[config.mk]
export PLATFORM = asap7
export DESIGN_NAME = mem_block_mover
export DESIGN_NICKNAME = d
export VERILOG_FILES = /design/src/rtl/mem_block_mover.sv
export SDC_FILE = /design/constraint.sdc
export NUM_CORES = 1
export LEC_CHECK = 0
export BUFFER_PORTS_ARGS = -buffer_cell BUFx2_ASAP7_75t_R
export CORE_ASPECT_RATIO = 0.5
export CORE_MARGIN = 0.5
export CORE_UTILIZATION = 47
export CORNER = WC
export DETAILED_ROUTE_END_ITERATION = 16
export PLACE_DENSITY = 0.72
export SYNTH_ARGS = -nofsm -noshare
export SYNTH_HDL_FRONTEND = slang
export SYNTH_SLANG_ARGS = --single-unit
[constraint.sdc]
# times in ps, capacitances in fF
create_clock -name clk -period 510 [get_ports clk]
set_clock_uncertainty 5 [all_clocks]
set_input_delay 51 -clock clk [delete_from_list [all_inputs] [get_ports clk]]
set_output_delay 51 -clock clk [all_outputs]
set_load 5 [all_outputs]
[src/rtl/mem_block_mover.sv]
// Byte copy / fill engine driving a data memory.
// Combinational-read, clocked-write memory timing.
module mem_block_mover #(
  parameter int AW = 8
) (
  input  logic          clk,
  input  logic          reset_n,
  input  logic          Start,
  input  logic          Mode,
  input  logic [AW-1:0] SrcAddr,
  input  logic [AW-1:0] DstAddr,
  input  logic [AW-1:0] Length,
  input  logic [7:0]    FillValue,
  output logic          Busy,
  output logic          Done,
  output logic [AW-1:0] MemAddress,
  output logic          MemRead,
  output logic          MemWrite,
  output logic [7:0]    MemDataOut,
  input  logic [7:0]    MemDataIn
);

  typedef enum logic [2:0] {
    IDLE,
    READ,
    WRITE,
    FILL,
    DONE
  } state_t;

  state_t        state;
  state_t        nextState;
  logic [AW-1:0] srcPtr;
  logic [AW-1:0] dstPtr;
  logic [AW-1:0] remaining;
  logic [7:0]    holdReg;
  logic [7:0]    fillReg;
  logic          modeReg;

  // State register
  always_ff @(posedge clk or negedge reset_n) begin
    if (!reset_n) state <= IDLE;
    else          state <= nextState;
  end

  // Operand latch and pointer/count updates
  always_ff @(posedge clk or negedge reset_n) begin
    if (!reset_n) begin
      srcPtr    <= '0;
      dstPtr    <= '0;
      remaining <= '0;
      holdReg   <= '0;
      fillReg   <= '0;
      modeReg   <= 1'b0;
    end else begin
      unique case (state)
        IDLE: begin
          if (Start) begin
            srcPtr    <= SrcAddr;
            dstPtr    <= DstAddr;
            remaining <= Length;
            fillReg   <= FillValue;
            modeReg   <= Mode;
          end
        end
        READ: begin
          holdReg <= MemDataIn;
          srcPtr  <= srcPtr + 1'b1;
        end
        WRITE, FILL: begin
          dstPtr    <= dstPtr + 1'b1;
          remaining <= remaining - 1'b1;
        end
        default: ;
      endcase
    end
  end

  // Next-state decode
  always_comb begin
    nextState = state;
    unique case (state)
      IDLE: begin
        if (Start) begin
          if (Length == '0) nextState = DONE;
          else if (!Mode)   nextState = READ;
          else              nextState = FILL;
        end
      end
      READ:  nextState = WRITE;
      WRITE: nextState = (remaining == 1) ? DONE : READ;
      FILL:  nextState = (remaining == 1) ? DONE : FILL;
      DONE:  nextState = IDLE;
      default: nextState = IDLE;
    endcase
  end

  // Memory-side outputs decoded from registered state only
  always_comb begin
    Busy       = (state != IDLE);
    Done       = 1'b0;
    MemAddress = '0;
    MemRead    = 1'b0;
    MemWrite   = 1'b0;
    MemDataOut = '0;
    unique case (state)
      READ: begin
        MemAddress = srcPtr;
        MemRead    = 1'b1;
      end
      WRITE: begin
        MemAddress = dstPtr;
        MemWrite   = 1'b1;
        MemDataOut = holdReg;
      end
      FILL: begin
        MemAddress = dstPtr;
        MemWrite   = 1'b1;
        MemDataOut = fillReg;
      end
      DONE: Done = 1'b1;
      default: ;
    endcase
  end

  logic unusedMode;
  assign unusedMode = modeReg;

endmodule

==> flow_summary.yaml, run 1 <==
status:
  status: "finished clean"
floorplan:
  ioPinCount: 64
  rows: 23
  die_y_um: 7.34
  initial_core_util: 0.482
  die_w_um: 13.7
  dieArea_um2: 100
  core_um2: 78.5
timing:
  slew_violations: 0
  setup_viol: 0
  period_share: 0.977
  setup_tns_ps: 0
  rsz0062_at_grt: "yes"
  max_freq_mhz: 2010
  hold_viol: 0
  slew_headroom: 0.239
  fin_crit_ps: 498
  worstMarginPinSlew_ps: 243
worst_setup_path:
  cp_cell_sequence: "AND2x2, NAND2x1, INVx2, AO32x1, BUFx2"
  cpMaxStageDelayCell: "DFFASRHQNx1"
  critPathRequiredTime_ps: 454
  endpoint_kind: "output pin"
  path_max_fanout: 13
  worstSetupPathType: "flop to output pin"
  start_kind: "flop"
  max_stage_delay_ps: 108
  arrival_ps: 442
clocking:
  numCtsBuffers: 5
  post_cts.repair.setup_buffers: 0
  ctsHtreeMaxLevel: 2
  clk_pin_slew_ps: 41
  cts_root_buf: "BUFx4"
  cts_tree: "done"
  insertion_delay_ps: 84
  clock_path_buffers: 2
  cts.sinks: 43
drt:
  drc: 0
  vias: 3126
  wl_per_cell_um: 1.90
  drt_iter0_markers: 108
  drt-total-wl_um: 818
  dr.pass1.iters: 4
  viasPerCell: 7.25
  antenna_left: 0
place:
  place_area_um2: 43.7
  dp_hpwl_um: 589
  io_buffers: 63
  place_inst: 408
  gp_congestion: 0.539
synthesis:
  syn_avg_cell_area_um2: 0.134
  ys_warn_count: 1
  post-synth-top-area-cell: "DFFASRHQNx1"
  ys_seq_area_frac: 0.431
  yosysTopAreaCellShare: 0.431
  async_flop_share: 1.00
  synthCells: 282
  synthTopCellsByArea: "DFFASRHQNx1 43%, AO21x1 9.0%, BUFx2 5.6%"
  synth-main-ff-cell: "DFFASRHQNx1"
  synth.ff_latch_count: 43
  synthDistinctLibCells: 32
  netlist_area_um2: 37.8
final_layout:
  register_area_um2: 16.3
  n_fill_cell: 438
  area_delta_synth_final_pct: 21.1
  nets: 428
  n_antenna_cell: 0
  final_cell_area_um2: 45.8
  multi_input_area_um2: 17.3
  drive_gt1_frac: 0.322
  fin_cells: 431
power_and_ir_drop:
  ir_drop_mv: 3.90
  comb_power_share: 0.594
  p_leak_nw: 412
  power_density_nw_per_um2: 11500
  seqPwrFrac: 0.312
  intPower_uw: 287
  p_clk_frac: 0.094
  p_sw_frac: 0.453
  power.switching_uw: 238
grt:
  overflow: 0
  grt_pass1_wl_um: 1300
  first_global_vias: 2811
  grt_max_degree: 38
  grt_usage: 0.102
min_path:
  min_path_type: "primary input to async pin"
flow_run:
  cap_violations: 0
kinds of logic (layout without fill, tap and decap cells):
logic type / after synthesis / count (layout) / share of synthesized area
compound gates: 92 / 92 / 0.268
other cells: 1 / 43 / 0.00116
simple gates: 77 / 77 / 0.190
flops: 43 / 43 / 0.431
buf+inv: 69 / 130 / 0.110
Yosys cell counts (2+ instances only):
master and number:
AND3x1 17, INVx1 34, AO32x1 15, AO222x2 2, DFFASRHQNx1 43, AND4x1 5
OR5x1 2, AND2x2 2, OR4x1 4, AO21x1 39, BUFx3 4, BUFx2 29
OAI22x1 6, OR3x1 8, OR2x2 5, OA211x2 13, NAND2x1 15, AO221x1 3
NOR2x1 13, AOI21x1 5, OAI21x1 7
flip-flops by register name, indices dropped and copies added (netlist names):
register and cells:
dstPtr 8, holdReg 8, state 3, fillReg 8, remaining 8, srcPtr 8
per-layer routing:
metal  wire, um  GRT usage
M3          391      0.200
M6            0          0
M4           93     0.0342
M2          305      0.238
M7            0          0
M5           26     0.0259
layout by cell type (no fill, tap or decap), drive strengths merged:
cell type / n
BUF: 93
DFFASRHQN: 43
TIEHI: 43
AO21: 39
INV: 37
AND3: 17
NAND2: 15
AO32: 15
OA211: 13
NOR2: 13
OR3: 8
OAI21: 7
OAI22: 6
OR2: 6
AND4: 5
AOI21: 5
OR4: 5
AO221: 3
OR5: 3
AND2: 2
AO222: 2
AND5: 1
AO33: 1
NOR3: 1
OA221: 1
NAND3: 1
critical path, delay by kind of cell (launching register included):
| family | cells | cell delay (ps) |
|---|---|---|
| flops | 1 | 108 |
| buf+inv | 2 | 85 |
| simple gates | 2 | 104 |
| compound gates | 1 | 59 |
worst paths after layout:
| check | start | endpoint | slack, ps | cells past startpoint |
|---|---|---|---|---|
| worst min-delay path | reset_n | srcPtr[2] | 4 | 1 |
| worst min register to register | holdReg[6] | holdReg[6] | 97 | 2 |
| worst max-delay path | state[1] | MemAddress[3] | 12 | 5 |
| min in group clk | SrcAddr[0] | srcPtr[0] | 5 | 2 |
| worst max register to register | state[1] | dstPtr[3] | 77 | 6 |
| max in group asynchronous | reset_n | remaining[0] | 347 | 2 |
power groups by stage:
| stage | Clock [mW] | Combinational [mW] | Sequential [mW] |
|---|---|---|---|
| 2_1_floorplan | 0 | 0.280 | 0.161 |
| 3_3_place_gp | 0 | 0.303 | 0.165 |
| 3_5_place_dp | 0 | 0.306 | 0.165 |
| 4_1_cts | 0.0495 | 0.309 | 0.164 |
| 5_1_grt | 0.0520 | 0.325 | 0.166 |
| 6_report | 0.0493 | 0.313 | 0.164 |
per-stage QoR:
stage / power, mW / setup slack, ps / hold WS (ps) / utilization
after CTS: 0.522 / 0.247 / 3.17 / 0.581
final: 0.526 / 11.7 / 3.94 / 0.584
after global placement: 0.468 / 77.7 / 82.5 / 0.556
after detailed placement: 0.472 / 65.8 / 82.8 / 0.556
after global routing: 0.543 / -0.223 / 0.582 / 0.584
after floorplan: 0.441 / 74.3 / 17.8 / -
area by class of cell:
cell class | count | area share
timing repair buffer | 87 | 0.141
tap | 46 | 0.0293
clock buffer | 6 | 0.0156
clock inverter | 2 | 0.00382
inverter | 35 | 0.0347
sequential | 43 | 0.356
tie | 43 | 0.0411
multi-input combinational | 169 | 0.378
what timing repair did:
item / in CTS / in global routing
hold endpoints to repair: 14 / 1
hold buffers: 14 / 1
setup endpoints to repair: 11 / 13
resized for setup: 3 / 5
(Power assumes the default switching activity.)
==> inputs of run 2 (changes only) <==
- CORE_UTILIZATION: 47 -> 50
- MAX_ROUTING_LAYER: unset -> M5
- PLACE_DENSITY: 0.72 -> 0.75
- REMOVE_ABC_BUFFERS: unset -> 1
==> run 2 against run 1 <==
Hold slack improved by 2.5 ps. Sequential share of layout area shrank 0.31 points. Utilization up 5.1 points. Non-clock buffer count rose by 6. Worst setup slack lost 0.96 ps. Maximum frequency decreased by 0.19%. Count of clock-buffer cells in the layout up 1. Largest power group unchanged.
==> flow_summary.yaml, run 2 (synthesized netlist as in run 1, its figures left out) <==
status:
  status: "finished clean"
final_layout:
  fin_cells: 435
  n_fill_cell: 397
  n_antenna_cell: 0
  layout_common_cells: "88 x BUFx2, 43 x DFFASRHQNx1, 43 x TIEHIx1"
  drive_gt1_frac: 0.338
  area_delta_synth_final_pct: 22.2
  layout_commonest_cell: "BUFx2"
  nets: 434
worst_setup_path:
  cpMaxStageDelayCell: "DFFASRHQNx1"
  r2r_slack_ps: 79
  path_max_fanout: 14
  worst-path-buf-inv: 2
  arrival_ps: 443
  cp_cell_sequence: "AND2x2, NAND2x1, BUFx3, OAI22x1, BUFx2"
  start_kind: "flop"
  cp.depth: 5
  max_stage_delay_ps: 112
  critPathTopFamily: "flip-flops"
  r2r_cells: 6
  worstSetupPathType: "flop to output pin"
  critPathRequiredTime_ps: 454
  endpoint_kind: "output pin"
grt:
  overflow: 0
  grt_max_degree: 33
  first_global_vias: 2858
  grt_usage: 0.134
  grt_pass1_wl_um: 1250
floorplan:
  ioPinCount: 64
  die_w_um: 13.3
  core_um2: 72.8
  dieArea_um2: 95.1
  die_y_um: 7.15
  initial_core_util: 0.519
  rows: 22
power_and_ir_drop:
  power.switching_uw: 236
  seqPwrFrac: 0.311
  ir_drop_mv: 4.16
  p_leak_nw: 421
  p_clk_frac: 0.092
  intPower_uw: 290
  comb_power_share: 0.597
  p_sw_frac: 0.448
  power_density_nw_per_um2: 11400
min_path:
  whs_path_depth: 2
  min_path_type: "primary input to flop"
clocking:
  clock_path_buffers: 2
  cts_root_buf: "BUFx4"
  cts.sinks: 43
  clk_pin_slew_ps: 37
  insertion_delay_ps: 83
  cts_tree: "done"
  numCtsBuffers: 5
  ctsHtreeMaxLevel: 2
timing:
  hold_viol: 0
  setup_viol: 0
  fin_crit_ps: 499
  rsz0062_at_grt: "yes"
  max_freq_mhz: 2000
  period_share: 0.979
  hold-worst-slack_ps: 6.44
  slew_headroom: 0.313
  slew_violations: 0
  setup_tns_ps: 0
  worstMarginPinSlew_ps: 220
drt:
  wl_m2_um: 286
  routed-wl-m4_um: 74
  drc: 0
  drt_iter0_markers: 104
  antenna_left: 0
  vias: 3074
  drt-total-wl_um: 777
  dr.pass1.iters: 4
  wl_per_cell_um: 1.79
  viasPerCell: 7.07
  wl_m3_um: 382
place:
  dp_hpwl_um: 559
  io_buffers: 63
  gp_congestion: 0.615
  place_inst: 405
flow_run:
  cap_violations: 0
## run 2: cell count changes in the layout (fill, tap and decap cells not counted), sizes merged
cell | previous run | this run
INV | 37 | 36
BUF | 93 | 100
## run 2: metrics by stage
stage	utilization	setup WS, ps	total power, mW	cell area [um^2]
finish	0.635	10.7	0.526	46.2
floorplan	-	-155	0.405	37.0
global placement	0.599	17.5	0.466	43.6
detailed placement	0.599	10.1	0.469	43.6
CTS	0.631	-6.99	0.523	45.9
global route	0.635	-2.20	0.544	46.2
## run 2: what timing repair did
action | 4_1_cts | 5_1_grt
setup buffers | 7 | 0
hold endpoints to repair | 15 | 3
resized for setup | 2 | 4
setup endpoints to repair | 18 | 15
hold buffers | 12 | 3
## run 2: path summary, 6_finish.rpt
kind / endpoint / startpoint
max: MemAddress[7] / state[2]
min: remaining[3] / Length[3]
max reg2reg: srcPtr[6] / state[2]
min reg2reg: holdReg[1] / holdReg[1]
max in group asynchronous: dstPtr[0] / reset_n
min in group asynchronous: remaining[6] / reset_n
## run 2: cell type report
cell class / count / area (um^2) / share of cell area
clock buffer: 7 / 0.787 / 0.0170
clock inverter: 1 / 0.0875 / 0.00189
inverter: 35 / 1.62 / 0.0350
multi-input combinational: 169 / 17.4 / 0.376
sequential: 43 / 16.3 / 0.353
tap: 44 / 1.28 / 0.0278
tie: 43 / 1.88 / 0.0407
timing repair buffer: 93 / 6.87 / 0.149
## run 2: metal layers
metal / GRT usage / vias to the layer above / part of all wire
M7: - / - / 0
M6: - / 0 / 0
M5: 0.0341 / 0 / 0.044
M4: 0.0284 / 49 / 0.095
M3: 0.202 / 205 / 0.49
M2: 0.241 / 1655 / 0.37
M1: - / 1165 / -
## run 2: power groups by stage
| stage | Sequential, mW | Combinational, mW | Clock (mW) |
|---|---|---|---|
| 5_1_grt | 0.166 | 0.327 | 0.0509 |
| 3_3_place_gp | 0.168 | 0.298 | 0 |
| 3_5_place_dp | 0.169 | 0.301 | 0 |
| 6_report | 0.164 | 0.314 | 0.0485 |
| 4_1_cts | 0.163 | 0.311 | 0.0488 |
| 2_1_floorplan | 0.163 | 0.242 | 0 |
==> inputs of run 3 (changes only) <==
- CORE_UTILIZATION: 50 -> 44
- PLACE_DENSITY: 0.75 -> 0.68
==> run 3 against run 2 <==
First-iteration DRC count unchanged. Global-route usage shrank 1.1 points. Sequential share of layout area about the same. Cell area hardly changed. Register-to-register slack lost 36 ps. Utilization down 8.9 points. Die area grew 12%. Combinational power rose by 1%. Power increased by 0.93%. Critical path depth increased by 1. Largest cell class unchanged.
==> flow_summary.yaml, run 3 (synthesized netlist as in run 1, its figures left out) <==
floorplan:
  core_um2: 84.7
  dieArea_um2: 107
  die_y_um: 7.56
  die_w_um: 14.1
  initial_core_util: 0.447
  rows: 24
  ioPinCount: 64
drt:
  wl_per_cell_um: 1.84
  routed-wl-m4_um: 78
  wl_m3_um: 398
  viasPerCell: 7.18
  drt-total-wl_um: 803
  dr.pass1.iters: 4
  drt_iter0_markers: 104
  drc: 0
  wl_m2_um: 286
  antenna_left: 0
  vias: 3132
worst_setup_path:
  path_max_fanout: 4
  arrival_ps: 438
  cpMaxStageDelayCell: "DFFASRHQNx1"
  critPathRequiredTime_ps: 454
  critPathMostFrequentCell: "BUFx2"
  endpoint_kind: "output pin"
  worstSetupPathType: "flop to output pin"
  start_kind: "flop"
  max_stage_delay_ps: 117
  cp_cell_sequence: "BUFx2, BUFx2, NAND2x1, OR3x1, OAI21x1, BUFx2"
timing:
  worstMarginPinSlew_ps: 246
  slew_headroom: 0.230
  setup_viol: 0
  slew_violations: 0
  fin_crit_ps: 494
  hold-worst-slack_ps: 2.70
  period_share: 0.969
  setup_tns_ps: 0
  rsz0062_at_grt: "no"
  hold_viol: 0
  max_freq_mhz: 2020
final_layout:
  layout_common_cells: "85 x BUFx2, 43 x DFFASRHQNx1, 43 x TIEHIx1"
  fin_cells: 436
  layout_commonest_cell: "BUFx2"
  fin_util: 0.545
  final_cell_area_um2: 46.2
  drive_gt1_frac: 0.335
  n_fill_cell: 464
  n_antenna_cell: 0
  nets: 431
  area_delta_synth_final_pct: 22.0
place:
  place_area_um2: 43.7
  place_inst: 409
  gp_congestion: 0.632
  dp_hpwl_um: 583
  io_buffers: 63
clocking:
  cts_tree: "done"
  ctsHtreeMaxLevel: 2
  numCtsBuffers: 5
  insertion_delay_ps: 83
  clock_path_buffers: 2
  cts.sinks: 43
  cts_root_buf: "BUFx4"
  clk_pin_slew_ps: 40
power_and_ir_drop:
  p_leak_nw: 416
  ir_drop_mv: 2.50
  power_density_nw_per_um2: 11500
grt:
  grt_usage: 0.123
  grt_max_degree: 38
  overflow: 0
  grt_pass1_wl_um: 1280
  first_global_vias: 2858
status:
  status: "finished clean"
flow_run:
  cap_violations: 0
min_path:
  min_path_type: "primary input to async pin"
## run 3: changes by cell type in the layout (fill, tap and decap cells not counted), sizes merged
cell and change:
BUF -5, INV +2
## run 3: worst paths after layout
check	slack, ps	cells after the start	end	from
max	16	6	MemAddress[0]	state[1]
min	3	1	fillReg[6]	reset_n
min reg2reg	97	2	holdReg[4]	holdReg[4]
max in group asynchronous	352	2	srcPtr[1]	reset_n
max reg2reg	43	7	dstPtr[4]	state[1]
min in group clk	6	3	holdReg[5]	MemDataIn[5]
## run 3: repair_timing
item                                    CTS  global route
resized for setup                         3             6
setup buffers                             3             1
endpoints found under the setup margin   18            16
hold endpoints to repair                 12             2
hold buffers                             12             2
gates cloned                              0             1
pin swaps                                 0             0
## run 3: final cells by class
type | instances | area [um^2] | area share
clock buffers | 6 | 0.714 | 0.0155
clock inverters | 2 | 0.175 | 0.00379
inverters | 35 | 1.62 | 0.0351
multi-input cells | 169 | 17.4 | 0.378
flip-flops and latches | 43 | 16.3 | 0.353
well taps | 48 | 1.40 | 0.0303
tie cells | 43 | 1.88 | 0.0407
repair buffers | 89 | 6.58 | 0.142
repair inverters | 1 | 0.0583 | 0.00126
## run 3: through the flow
step	total power [mW]	worst slack, ps
after floorplan	0.405	-155
after global placement	0.466	59.2
after detailed placement	0.471	49.4
after CTS	0.524	3.65
after global routing	0.549	5.80
final	0.531	15.7
## run 3: power by group
| part | total [mW] | internal, mW | switching [mW] | leakage, nW |
|---|---|---|---|---|
| clock | 0.0490 | 0.0220 | 0.0270 | 15.3 |
| combinational | 0.318 | 0.139 | 0.178 | 300 |
| sequential | 0.164 | 0.129 | 0.0354 | 100 |
## run 3: worst max-delay path, delay by kind of cell (launching register included)
family / cells / cell delay (ps)
buffers and inverters: 3 / 126
AND/OR/NAND/NOR: 2 / 86
flip-flops: 1 / 117
AO/OA/AOI/OAI: 1 / 25
## run 3: metal layers
layer  track usage  part of all wire
M7               -                 0
M6               -                 0
M5          0.0363             0.050
M4          0.0250             0.097
M3           0.184              0.50
M2           0.218              0.36
